## src/rtl/lb2axil.sv

```systemverilog
`default_nettype none
// ======================================================================
// lb2axil : local-bus request/pulse interface to AXI4-Lite master bridge
// Revision 1.0 - initial release
// ======================================================================
module lb2axil #(
    parameter int ADDR_W = 16,
    parameter int DATA_W = 32,
    parameter int STRB_W = DATA_W/8
) (
    input  logic              clk,
    input  logic              rst,

    input  logic              wen,
    input  logic [ADDR_W-1:0] waddr,
    input  logic [DATA_W-1:0] wdata,
    input  logic [STRB_W-1:0] wstrb,
    output logic              wready,
    output logic              werr,

    input  logic              ren,
    input  logic [ADDR_W-1:0] raddr,
    output logic [DATA_W-1:0] rdata,
    output logic              rvalid,
    output logic              rerr,

    output logic [ADDR_W-1:0] axil_awaddr,
    output logic [2:0]        axil_awprot,
    output logic              axil_awvalid,
    input  logic              axil_awready,
    output logic [DATA_W-1:0] axil_wdata,
    output logic [STRB_W-1:0] axil_wstrb,
    output logic              axil_wvalid,
    input  logic              axil_wready,
    input  logic [1:0]        axil_bresp,
    input  logic              axil_bvalid,
    output logic              axil_bready,
    output logic [ADDR_W-1:0] axil_araddr,
    output logic [2:0]        axil_arprot,
    output logic              axil_arvalid,
    input  logic              axil_arready,
    input  logic [DATA_W-1:0] axil_rdata,
    input  logic [1:0]        axil_rresp,
    input  logic              axil_rvalid,
    output logic              axil_rready
);

    typedef enum logic [2:0] {
        IDLE    = 3'd0,
        WR_REQ  = 3'd1,
        WR_RESP = 3'd2,
        WR_DONE = 3'd3,
        RD_REQ  = 3'd4,
        RD_RESP = 3'd5,
        RD_DONE = 3'd6
    } state_t;

    state_t            state;
    logic              rd_pend;
    logic [ADDR_W-1:0] rd_addr;
    logic              aw_done;
    logic              w_done;

    assign axil_awprot = 3'b000;
    assign axil_arprot = 3'b000;
    // rd_addr cannot change while rd_pend is set, so it doubles as the AR payload
    assign axil_araddr = rd_addr;

    always_ff @(posedge clk or negedge rst) begin
        if (!rst) begin
            state        <= IDLE;
            rd_pend      <= 1'b0;
            rd_addr      <= '0;
            aw_done      <= 1'b0;
            w_done       <= 1'b0;
            axil_awaddr  <= '0;
            axil_awvalid <= 1'b0;
            axil_wdata   <= '0;
            axil_wstrb   <= '0;
            axil_wvalid  <= 1'b0;
            axil_bready  <= 1'b0;
            axil_arvalid <= 1'b0;
            axil_rready  <= 1'b0;
            wready       <= 1'b0;
            werr         <= 1'b0;
            rvalid       <= 1'b0;
            rerr         <= 1'b0;
            rdata        <= '0;
        end else begin
            if (ren && !rd_pend) begin
                rd_pend <= 1'b1;
                rd_addr <= raddr;
            end

            case (state)
                IDLE: begin
                    if (wen) begin
                        axil_awaddr  <= waddr;
                        axil_wdata   <= wdata;
                        axil_wstrb   <= wstrb;
                        axil_awvalid <= 1'b1;
                        axil_wvalid  <= 1'b1;
                        aw_done      <= 1'b0;
                        w_done       <= 1'b0;
                        state        <= WR_REQ;
                    end else if (rd_pend) begin
                        axil_arvalid <= 1'b1;
                        state        <= RD_REQ;
                    end
                end
                WR_REQ: begin
                    if (axil_awvalid && axil_awready) begin
                        axil_awvalid <= 1'b0;
                        aw_done      <= 1'b1;
                    end
                    if (axil_wvalid && axil_wready) begin
                        axil_wvalid <= 1'b0;
                        w_done      <= 1'b1;
                    end
                    if (aw_done && w_done) begin
                        axil_bready <= 1'b1;
                        state       <= WR_RESP;
                    end
                end
                WR_RESP: begin
                    if (axil_bvalid) begin
                        axil_bready <= 1'b0;
                        wready      <= 1'b1;
                        werr        <= (axil_bresp != 2'b00);
                        state       <= WR_DONE;
                    end
                end
                WR_DONE: begin
                    // the requester still holds wen here; leaving unconditionally keeps it from re-firing
                    wready <= 1'b0;
                    werr   <= 1'b0;
                    state  <= IDLE;
                end
                RD_REQ: begin
                    if (axil_arready) begin
                        axil_arvalid <= 1'b0;
                        axil_rready  <= 1'b1;
                        state        <= RD_RESP;
                    end
                end
                RD_RESP: begin
                    if (axil_rvalid) begin
                        axil_rready <= 1'b0;
                        rd_pend     <= 1'b0;
                        rdata       <= axil_rdata;
                        rvalid      <= 1'b1;
                        rerr        <= (axil_rresp != 2'b00);
                        state       <= RD_DONE;
                    end
                end
                RD_DONE: begin
                    rvalid <= 1'b0;
                    rerr   <= 1'b0;
                    rdata  <= '0;
                    state  <= IDLE;
                end
                default: state <= IDLE;
            endcase
        end
    end

endmodule
`default_nettype wire

```

## config.mk

```make
export PLATFORM = asap7
export DESIGN_NAME = lb2axil
export DESIGN_NICKNAME = d
export VERILOG_FILES = /design/src/rtl/lb2axil.sv
export SDC_FILE = /design/constraint.sdc
export NUM_CORES = 1
export LEC_CHECK = 0
export BUFFER_PORTS_ARGS = -buffer_cell BUFx2_ASAP7_75t_R
export CAP_MARGIN = 5
export CORE_ASPECT_RATIO = 0.7
export CORE_MARGIN = 1
export CORE_UTILIZATION = 30
export CORNER = BC
export DETAILED_ROUTE_END_ITERATION = 12
export GPL_TIMING_DRIVEN = 0
export SETUP_SLACK_MARGIN = 2.0
export SYNTH_ARGS = -nofsm -noshare
export SYNTH_HDL_FRONTEND = slang
export SYNTH_SLANG_ARGS = --single-unit
```

## constraint.sdc

```tcl
# times in ps, capacitances in fF
create_clock -name clk -period 216 [get_ports clk]
set_input_delay 64.8 -clock clk [delete_from_list [all_inputs] [get_ports clk]]
set_output_delay 64.8 -clock clk [all_outputs]
set_load 1 [all_outputs]
```

==> flow_metrics.py, run 1 <==
metrics = {
    "worst_setup_path": {
        "endpoint_kind": "output port",
        "crit_required_ps": 151,
        "critPathTopFamily": "flip-flops",
        "path_max_fanout": 2,
        "reg2reg_depth": 5,
        "path_cells": "INVx1, BUFx2",
        "critPathKind": "reg2out",
        "crit_slowest_cell": "DFFASRHQNx1",
        "timing.critical_path.buf_inv": 2,
        "slowest_delay_ps": 44,
        "worstSetupStartpointType": "flip-flop",
        "worst_ep_arrival_time_ps": 133,
        "r2r_setup_slack_ps": 27,
        "r2r_end": "axil_wdata[6]",
        "rr_startpoint": "state[2]",
    },
    "cells_and_area": {
        "n_antenna_cell": 0,
        "layoutNonFillerInstCount": 959,
        "nets": 964,
        "area_delta_synth_final_pct": 41.0,
        "drive_gt1_frac": 0.418,
    },
    "synthesis": {
        "synth_common_cells": "120 x INVx1, 115 x DFFASRHQNx1, 72 x AO21x1",
        "ys_types": 28,
        "yosysWarnings": 1,
        "avgSynthCellArea_um2": 0.149,
        "ys_seq_area_frac": 0.597,
        "syn_inst": 490,
        "synth_top_area_frac": 0.597,
        "synthArstFlopShare": 1.00,
        "syn-cell-area_um2": 73.0,
        "synth_area_leader_cell": "DFFASRHQNx1",
        "synth_most_common_cell": "INVx1",
        "ys_ff_latch": 115,
        "synth_area_leaders": "DFFASRHQNx1 60%, AO21x1 8.6%, INVx1 7.2%, AND2x2 6.9%, AO32x1 5.1%",
        "synth-main-ff-cell": "DFFASRHQNx1",
    },
    "detailed_routing": {
        "vias": 5679,
        "routedWlPerCell_um": 1.91,
        "via_per_inst": 5.92,
        "drt_iter0_drc": 123,
        "route.detailed.drc": 0,
        "postRouteAntennaNets": 0,
        "routed_wl_um": 1830,
        "drtPass1Iterations": 3,
    },
    "power_and_ir_drop": {
        "netSwitchingPower_mw": 1.32,
        "combPwrFrac": 0.414,
        "swShare": 0.322,
        "finalPower_mw": 4.10,
        "ir_drop_mv": 7.28,
        "pwr-share-seq": 0.355,
        "powerDensity_nw_per_um2": 39800,
        "leakage_nw": 47.6,
        "internal_power_mw": 2.78,
        "clock_power_share": 0.232,
    },
    "clock_network": {
        "htreeDepth": 4,
        "clock_path_buffers": 2,
        "clkSinkCount": 115,
        "cts_tree": "done",
        "clk_pin_slew_ps": 11,
        "clk_latency_ps": 61,
        "cts_resized": 0,
        "hold_buffers": 0,
        "cts_post_setup_buffers_inserted": 0,
        "clockRootBuffer": "BUFx4",
        "cts_buffers": 17,
    },
    "timing": {
        "drv_slew": 0,
        "timing.fmax_ghz": 5.06,
        "setup_viol": 0,
        "slew_headroom": 0.616,
        "tightest_slew_ps": 123,
        "post-route-period-util": 0.914,
        "fin_crit_ps": 198,
        "hold_viol": 0,
        "whs_ps": 6.11,
        "finClkSkew_ps": 3.22,
        "rsz0062_at_grt": "no",
    },
    "grt": {
        "overflow": 0,
        "grt_max_degree": 53,
        "grt_pass1_wl_um": 2840,
        "grt_use_total": 0.0725,
        "grt_pass1_vias": 5453,
    },
    "job": {
        "cap_violations": 0,
    },
    "die": {
        "start_util": 0.303,
        "dieArea_um2": 311,
        "rows": 48,
        "io_pins": 228,
        "die_height_um": 15.1,
        "chipWidth_um": 20.7,
        "core-area_um2": 241,
    },
    "placement": {
        "portBuffers": 221,
        "finalWeightedCongestion": 0.560,
        "place_inst": 928,
        "hpwl_um": 1400,
    },
    "outcome": {
        "outcome": "complete, no violations",
    },
    "worst_hold_path": {
        "hp-class": "in2async",
    },
}
-- cells in the final DEF, fill, tap and decap left out, types with 5 or more instances in the layout --
master       instances
AND2x2              58
AO21x1              72
INVx1              120
NOR2x1              18
OAI21x1              5
BUFx3                7
TIEHIx1            115
INVx3                6
OR3x1                5
AO32x1              32
BUFx2              244
OA21x2               5
TIELOx1              6
BUFx10              16
DFFASRHQNx1        115
-- layout make-up --
type	count	area [um^2]
Sequential cell	115	43.6
Tap cell	96	2.80
Inverter	121	5.32
Clock buffer	24	4.61
Clock inverter	7	0.539
Tie cell	121	5.29
Fill cell	1261	138
Buffer	32	2.64
Multi-Input combinational cell	220	21.4
Timing Repair Buffer	223	16.8
-- stage by stage --
stage / cell area [um^2] / utilization / setup TNS, ps / setup slack (ps)
2_1_floorplan: 78.3 / - / 0 / 45.2
3_3_place_gp: 97.2 / 0.404 / -129 / -4.53
3_5_place_dp: 97.8 / 0.406 / 0 / 3.29
4_1_cts: 103 / 0.428 / 0 / 15.3
5_1_grt: 103 / 0.428 / 0 / 10.2
6_report: 103 / 0.428 / 0 / 18.5
-- how the worst max path moves through the flow --
stage	from	endpoint	cells after the start	slack [ps]
2_1_floorplan	wen	axil_awaddr[0]	5	45
3_3_place_gp	rst	rdata[17]	1	-5
3_5_place_dp	wen	axil_wstrb[3]	6	3
4_1_cts	axil_wvalid	axil_wvalid	2	15
6_report	axil_wvalid	axil_wvalid	2	18
5_1_grt	axil_wvalid	axil_wvalid	2	10
-- power groups by stage --
stage	Clock [mW]	Sequential, mW	Combinational, mW
after global placement	0	1.47	1.70
final	0.949	1.45	1.70
after CTS	0.965	1.46	1.72
after floorplan	0	1.45	1.12
after global routing	0.996	1.47	1.80
after detailed placement	0	1.47	1.71
-- logic make-up (layout without fill, tap and decap cells) --
kind of cell           Yosys count  in the layout  share of synthesized area
AOI/OAI and AO/OA              124            124                      0.175
other                            2            121                    0.00120
buffers and inverters          153            407                      0.109
and+or+nand+nor                 96             96                      0.118
DFF                            115            115                      0.597
-- flip-flops by register name (all words and copies together) (netlist names), 3 cells and up --
signal	flops
axil_araddr	16
axil_awaddr	16
axil_wdata	32
axil_wstrb	4
rdata	32
state	3
-- routing by layer --
metal  GRT usage  routed length [um]  vias to the layer above
M1             -                   -                     2150
M2         0.178                 777                     2949
M3         0.111                 682                      449
M4        0.0436                 263                      129
M5        0.0312                 105                        2
M6             0                   0                        0
M7             0                   0                        -
(Power assumes the default switching activity.)
==> run 2, diff against run 1 <==
- ABC_AREA: default -> 1
- clock period: 216 -> 165 ps (I/O delays scaled with it)
==> flow_metrics.py, run 2 <==
metrics = {
    "synthesis": {
        "ys_seq_area_frac": 0.573,
        "ys_types": 30,
        "synth_most_common_cell": "INVx1",
        "avgSynthCellArea_um2": 0.151,
        "synth_top_area_frac": 0.573,
        "synth_common_cells": "119 x INVx1, 115 x DFFASRHQNx1, 57 x AO21x1",
        "synth_area_leader_cell": "DFFASRHQNx1",
        "synthArstFlopShare": 1.00,
        "synth-main-ff-cell": "DFFASRHQNx1",
        "ys_ff_latch": 115,
        "syn_inst": 504,
        "synth_area_leaders": "DFFASRHQNx1 57%, INVx1 6.8%, AO21x1 6.6%, AND3x1 6.3%, AO22x2 5.4%",
        "syn-cell-area_um2": 76.1,
        "yosysWarnings": 1,
    },
    "detailed_routing": {
        "routed_wl_um": 2120,
        "drtPass1Iterations": 4,
        "wl_m2_um": 884,
        "via_per_inst": 5.80,
        "routedWlPerCell_um": 1.87,
        "postRouteAntennaNets": 0,
        "route.detailed.drc": 0,
        "routed-wl-m4_um": 243,
        "drt_iter0_drc": 124,
        "vias": 6576,
        "wl_m3_um": 890,
    },
    "timing": {
        "hold_viol": 0,
        "setup_viol": 189,
        "post-route-period-util": 1.11,
        "tightest_slew_ps": 100,
        "setup_slack_ps": -18.5,
        "timing.fmax_ghz": 5.45,
        "fin_crit_ps": 183,
        "drv_slew": 0,
        "slew_headroom": 0.686,
        "finClkSkew_ps": 3.20,
        "rsz0062_at_grt": "yes",
    },
    "clock_network": {
        "cts_tree": "done",
        "clock_path_buffers": 2,
        "clkSinkCount": 115,
        "clk_pin_slew_ps": 11,
        "htreeDepth": 4,
        "clk_latency_ps": 62,
        "cts_buffers": 17,
        "clockRootBuffer": "BUFx4",
    },
    "outcome": {
        "violations": "negative setup slack",
        "outcome": "complete, but fails checks",
    },
    "placement": {
        "dp_worst_setup_slack_ps": -20.4,
        "finalWeightedCongestion": 0.545,
        "portBuffers": 220,
        "place_area_um2": 101,
        "hpwl_um": 1420,
    },
    "grt": {
        "grt_pass1_wl_um": 3200,
        "grt_use_m4": 0.0414,
        "grt_pass1_vias": 6179,
        "use_m2": 0.194,
        "top_usage_layer": "M2",
        "grt_use_total": 0.0803,
        "grt_max_degree": 47,
        "m3_usage": 0.136,
        "overflow": 0,
    },
    "power_and_ir_drop": {
        "clock_power_share": 0.194,
        "netSwitchingPower_mw": 2.12,
        "swShare": 0.323,
        "powerDensity_nw_per_um2": 53000,
        "ir_drop_mv": 13.6,
        "internal_power_mw": 4.44,
        "pwr-share-seq": 0.278,
        "combPwrFrac": 0.528,
        "leakage_nw": 66.3,
    },
    "worst_setup_path": {
        "critPathTopFamily": "flip-flops",
        "slowest_delay_ps": 45,
        "crit_slowest_cell": "DFFASRHQNx1",
        "worst_ep_arrival_time_ps": 134,
        "crit_required_ps": 116,
        "critPathKind": "reg2out",
        "timing.critical_path.buf_inv": 2,
        "path_max_fanout": 2,
        "worstSetupStartpointType": "flip-flop",
        "endpoint_kind": "output port",
        "path_cells": "INVx1, BUFx3",
    },
    "die": {
        "core-area_um2": 251,
        "dieArea_um2": 322,
        "rows": 49,
        "io_pins": 228,
        "start_util": 0.303,
        "die_height_um": 15.3,
        "chipWidth_um": 21.0,
    },
    "cells_and_area": {
        "postLayoutCellArea_um2": 124,
        "multi_input_comb_area_um2": 25.0,
        "n_antenna_cell": 0,
        "final_cell_mix": "195 x BUFx3, 176 x BUFx2, 119 x INVx1",
        "top_regs": "axil_wdata x32, rdata x32",
        "regArea_um2": 43.6,
        "nets": 1136,
        "fin_util": 0.493,
        "drive_gt1_frac": 0.499,
        "fillers": 1374,
        "layout_commonest_cell": "BUFx3",
        "area_delta_synth_final_pct": 62.6,
    },
    "job": {
        "cap_violations": 0,
    },
    "worst_hold_path": {
        "hp-class": "in2async",
    },
}
-- run 2: changes by cell type after synthesis, moves of 8 or more --
cell | before | now
AO32x1 | 32 | 2
AO21x1 | 72 | 57
AO21x2 | 0 | 17
AND3x1 | 3 | 55
AO22x2 | 0 | 28
NOR2x1 | 18 | 26
NAND2x1 | 2 | 11
AND2x2 | 58 | 3
-- run 2: kinds of logic (layout without fill, tap and decap cells) --
family,Yosys count,in the layout,synth area share
buffers and inverters,156,564,0.114
other,2,121,0.00115
DFF,115,115,0.573
AOI/OAI and AO/OA,119,119,0.169
and+or+nand+nor,112,117,0.143
-- run 2: path summary, 6_finish.rpt --
check | from | endpoint | slack, ps | depth (start not counted)
min in group clk | axil_awready | aw_done | 4 | 3
min reg2reg | axil_wvalid | axil_wvalid | 38 | 1
min | rst | axil_awaddr[2] | 3 | 2
max | axil_wvalid | axil_wvalid | -18 | 2
max in group asynchronous | rst | axil_araddr[2] | 82 | 3
max reg2reg | state[0] | rdata[10] | -13 | 6
-- run 2: per-layer routing --
layer | vias up | share of wire
M1 | 2510 | -
M2 | 3524 | 0.42
M3 | 408 | 0.42
M4 | 134 | 0.11
M5 | 0 | 0.049
M6 | 0 | 0
M7 | - | 0
-- run 2: power by group through the flow --
| stage | logic (mW) | clock network, mW | registers, mW |
|---|---|---|---|
| floorplan | 1.60 | 0 | 1.84 |
| global placement | 2.33 | 0 | 1.86 |
| detailed placement | 2.35 | 0 | 1.86 |
| CTS | 3.23 | 1.29 | 1.83 |
| global route | 3.62 | 1.33 | 1.85 |
| finish | 3.46 | 1.27 | 1.82 |
-- run 2: metrics by stage --
stage	total power, mW	hold slack (ps)	cells	TNS (ps)
after floorplan	3.44	32.6	623	-0.468
final	6.56	3.24	1134	-1732
after CTS	6.34	1.05	1097	-2049
after global routing	6.80	1.73	1134	-2994
after global placement	4.19	37.9	941	-4809
after detailed placement	4.21	38.3	943	-1321
-- run 2: area by class of cell --
class	instances	area share
plain buffers	31	0.0295
repair buffers	378	0.262
well taps	98	0.0231
clock inverters	10	0.00684
clock buffers	22	0.0357
tie cells	121	0.0428
multi-input cells	236	0.202
repair inverters	1	0.000707
flip-flops and latches	115	0.352
inverters	122	0.0447
-- run 2: what timing repair did --
action,CTS,global route
cloned,15,2
hold buffers,49,1
endpoints found under the setup margin,202,202
setup buffers,60,36
pin swaps,45,16
resized for setup,163,15
hold endpoints to repair,60,1
==> run 3, diff against run 2 <==
--- a/config.mk
+++ b/config.mk
@@ -13,4 +13,5 @@
 export CORE_UTILIZATION = 30
 export CORNER = BC
+export CTS_CLUSTER_DIAMETER = 5
 export DETAILED_ROUTE_END_ITERATION = 12
 export GPL_TIMING_DRIVEN = 0
==> constraint.sdc (replaced) <==
# times in ps, capacitances in fF
create_clock -name clk -period 165 [get_ports clk]
set_input_delay 8.25 -clock clk [delete_from_list [all_inputs] [get_ports clk]]
set_output_delay 8.25 -clock clk [all_outputs]
set_load 1 [all_outputs]
==> flow_metrics.py, run 3 (synthesis results as in run 2) <==
metrics = {
    "die": {
        "die_height_um": 15.3,
        "core-area_um2": 251,
        "chipWidth_um": 21.0,
        "start_util": 0.303,
        "dieArea_um2": 322,
        "io_pins": 228,
        "rows": 49,
    },
    "clock_network": {
        "htreeDepth": 4,
        "cts_tree": "done",
        "cts_buffers": 17,
        "clkSinkCount": 115,
        "clock_path_buffers": 2,
        "clk_latency_ps": 62,
        "clockRootBuffer": "BUFx4",
        "clk_pin_slew_ps": 11,
    },
    "worst_setup_path": {
        "endpoint_kind": "flip-flop",
        "reg2reg_depth": 7,
        "critPathKind": "reg2reg",
        "critPathTopFamily": "buffers and inverters",
        "path_depth": 7,
        "crit_required_ps": 212,
        "worstSetupStartpointType": "flip-flop",
        "timing.critical_path.buf_inv": 3,
        "slowest_delay_ps": 45,
        "crit_slowest_cell": "DFFASRHQNx1",
        "worst_ep_arrival_time_ps": 221,
        "path_cells": "BUFx3, NAND2x2, NOR2x2, BUFx6f, NAND2x2, BUFx6f, AO21x2",
        "path_max_fanout": 5,
    },
    "cells_and_area": {
        "nets": 1403,
        "area_delta_synth_final_pct": 83.2,
        "drive_gt1_frac": 0.601,
        "top_regs": "axil_wdata x32, rdata x32",
        "fin_util": 0.556,
        "layout_commonest_cell": "BUFx2",
        "final_cell_mix": "624 x BUFx2, 118 x INVx1, 115 x DFFASRHQNx1, 115 x TIEHIx1, 57 x AO21x1",
        "n_antenna_cell": 0,
        "postLayoutCellArea_um2": 139,
    },
    "detailed_routing": {
        "drt_iter0_drc": 110,
        "vias": 7914,
        "drtPass1Iterations": 4,
        "via_per_inst": 5.65,
        "routed_wl_um": 2470,
        "route.detailed.drc": 0,
        "postRouteAntennaNets": 0,
        "routedWlPerCell_um": 1.76,
    },
    "timing": {
        "slew_headroom": 0.645,
        "whs_ps": -0.0318,
        "tightest_slew_ps": 114,
        "setup_slack_ps": -9.36,
        "timing.fmax_ghz": 5.74,
        "rsz0062_at_grt": "yes",
        "finClkSkew_ps": 3.76,
        "hold_viol": 1,
        "setup_viol": 88,
        "post-route-period-util": 1.06,
        "fin_crit_ps": 174,
        "drv_slew": 0,
    },
    "worst_hold_path": {
        "worst_hold_path.num_cells": 6,
        "hp-class": "in2reg",
    },
    "outcome": {
        "outcome": "complete, but fails checks",
        "violations": "negative hold slack, negative setup slack",
    },
    "grt": {
        "grt_max_degree": 47,
        "grt_pass1_wl_um": 3410,
        "grt_use_total": 0.0844,
        "overflow": 0,
        "grt_pass1_vias": 6874,
    },
    "job": {
        "cap_violations": 0,
    },
    "placement": {
        "hpwl_um": 1420,
        "finalWeightedCongestion": 0.545,
        "place_area_um2": 101,
        "portBuffers": 220,
    },
    "power_and_ir_drop": {
        "leakage_nw": 72.5,
        "ir_drop_mv": 11.3,
        "powerDensity_nw_per_um2": 44000,
        "finalPower_mw": 6.13,
    },
}
run 3: cell types whose count changed in the layout (fill, tap and decap cells not counted), moves of 2 or more:
cell     delta
BUFx3     -170
BUFx12f     -3
NOR2x1      +2
BUFx6f      -5
NOR2x2      -2
BUFx2     +448
run 3: final timing paths:
kind | start | endpoint | slack, ps
max in group asynchronous | rst | axil_araddr[11] | 120
max reg2reg | state[0] | axil_awaddr[10] | -9
min in group asynchronous | rst | axil_awaddr[2] | 2
min reg2reg | axil_wvalid | axil_wvalid | 38
min | axil_rvalid | state[2] | -0.03
max | state[0] | axil_awaddr[10] | -9
run 3: per-stage QoR:
| step | cells | setup WS, ps | TNS [ps] |
|---|---|---|---|
| 4_1_cts | 1215 | -11.1 | -591 |
| 5_1_grt | 1401 | -15.9 | -1099 |
| 3_3_place_gp | 941 | -19.8 | -1300 |
| 3_5_place_dp | 943 | -20.4 | -1321 |
| 6_report | 1401 | -9.36 | -540 |
| 2_1_floorplan | 623 | -0.144 | -0.468 |
run 3: routing by layer:
metal	wire [um]	vias up	GRT usage
M7	0	-	0
M6	0	0	0
M5	118	2	0.0280
M4	297	140	0.0416
M3	1140	559	0.154
M2	912	4172	0.194
M1	-	3041	-
run 3: power breakdown:
| group | switching [mW] | total [mW] | internal (mW) |
|---|---|---|---|
| sequential | 0.189 | 1.84 | 1.65 |
| clock | 0.488 | 1.27 | 0.782 |
| combinational | 1.38 | 3.02 | 1.64 |
run 3: layout make-up:
| class | instances | area, um^2 |
|---|---|---|
| fillers | 1278 | 111 |
| repair buffers | 645 | 48.9 |
| flip-flops and latches | 115 | 43.6 |
| multi-input cells | 234 | 24.6 |
| inverters | 122 | 5.50 |
| tie cells | 121 | 5.29 |
| clock buffers | 22 | 4.42 |
| plain buffers | 34 | 3.41 |
| well taps | 98 | 2.86 |
| clock inverters | 10 | 0.846 |
run 3: timing repair:
action                                  CTS  global route
resized for setup                        33             9
endpoints found under the hold margin   211           112
gates cloned                             11             0
pin swaps                                46            13
hold buffers                            203           184
endpoints found under the setup margin   93           104
setup buffers                            26             3
run 3: worst register-to-register path: stages (launching register included):
cell and delay, ps:
DFFASRHQNx1 45, BUFx3 19, NAND2x2 13, NOR2x2 18, BUFx6f 19, NAND2x2 12
BUFx6f 17, AO21x2 16
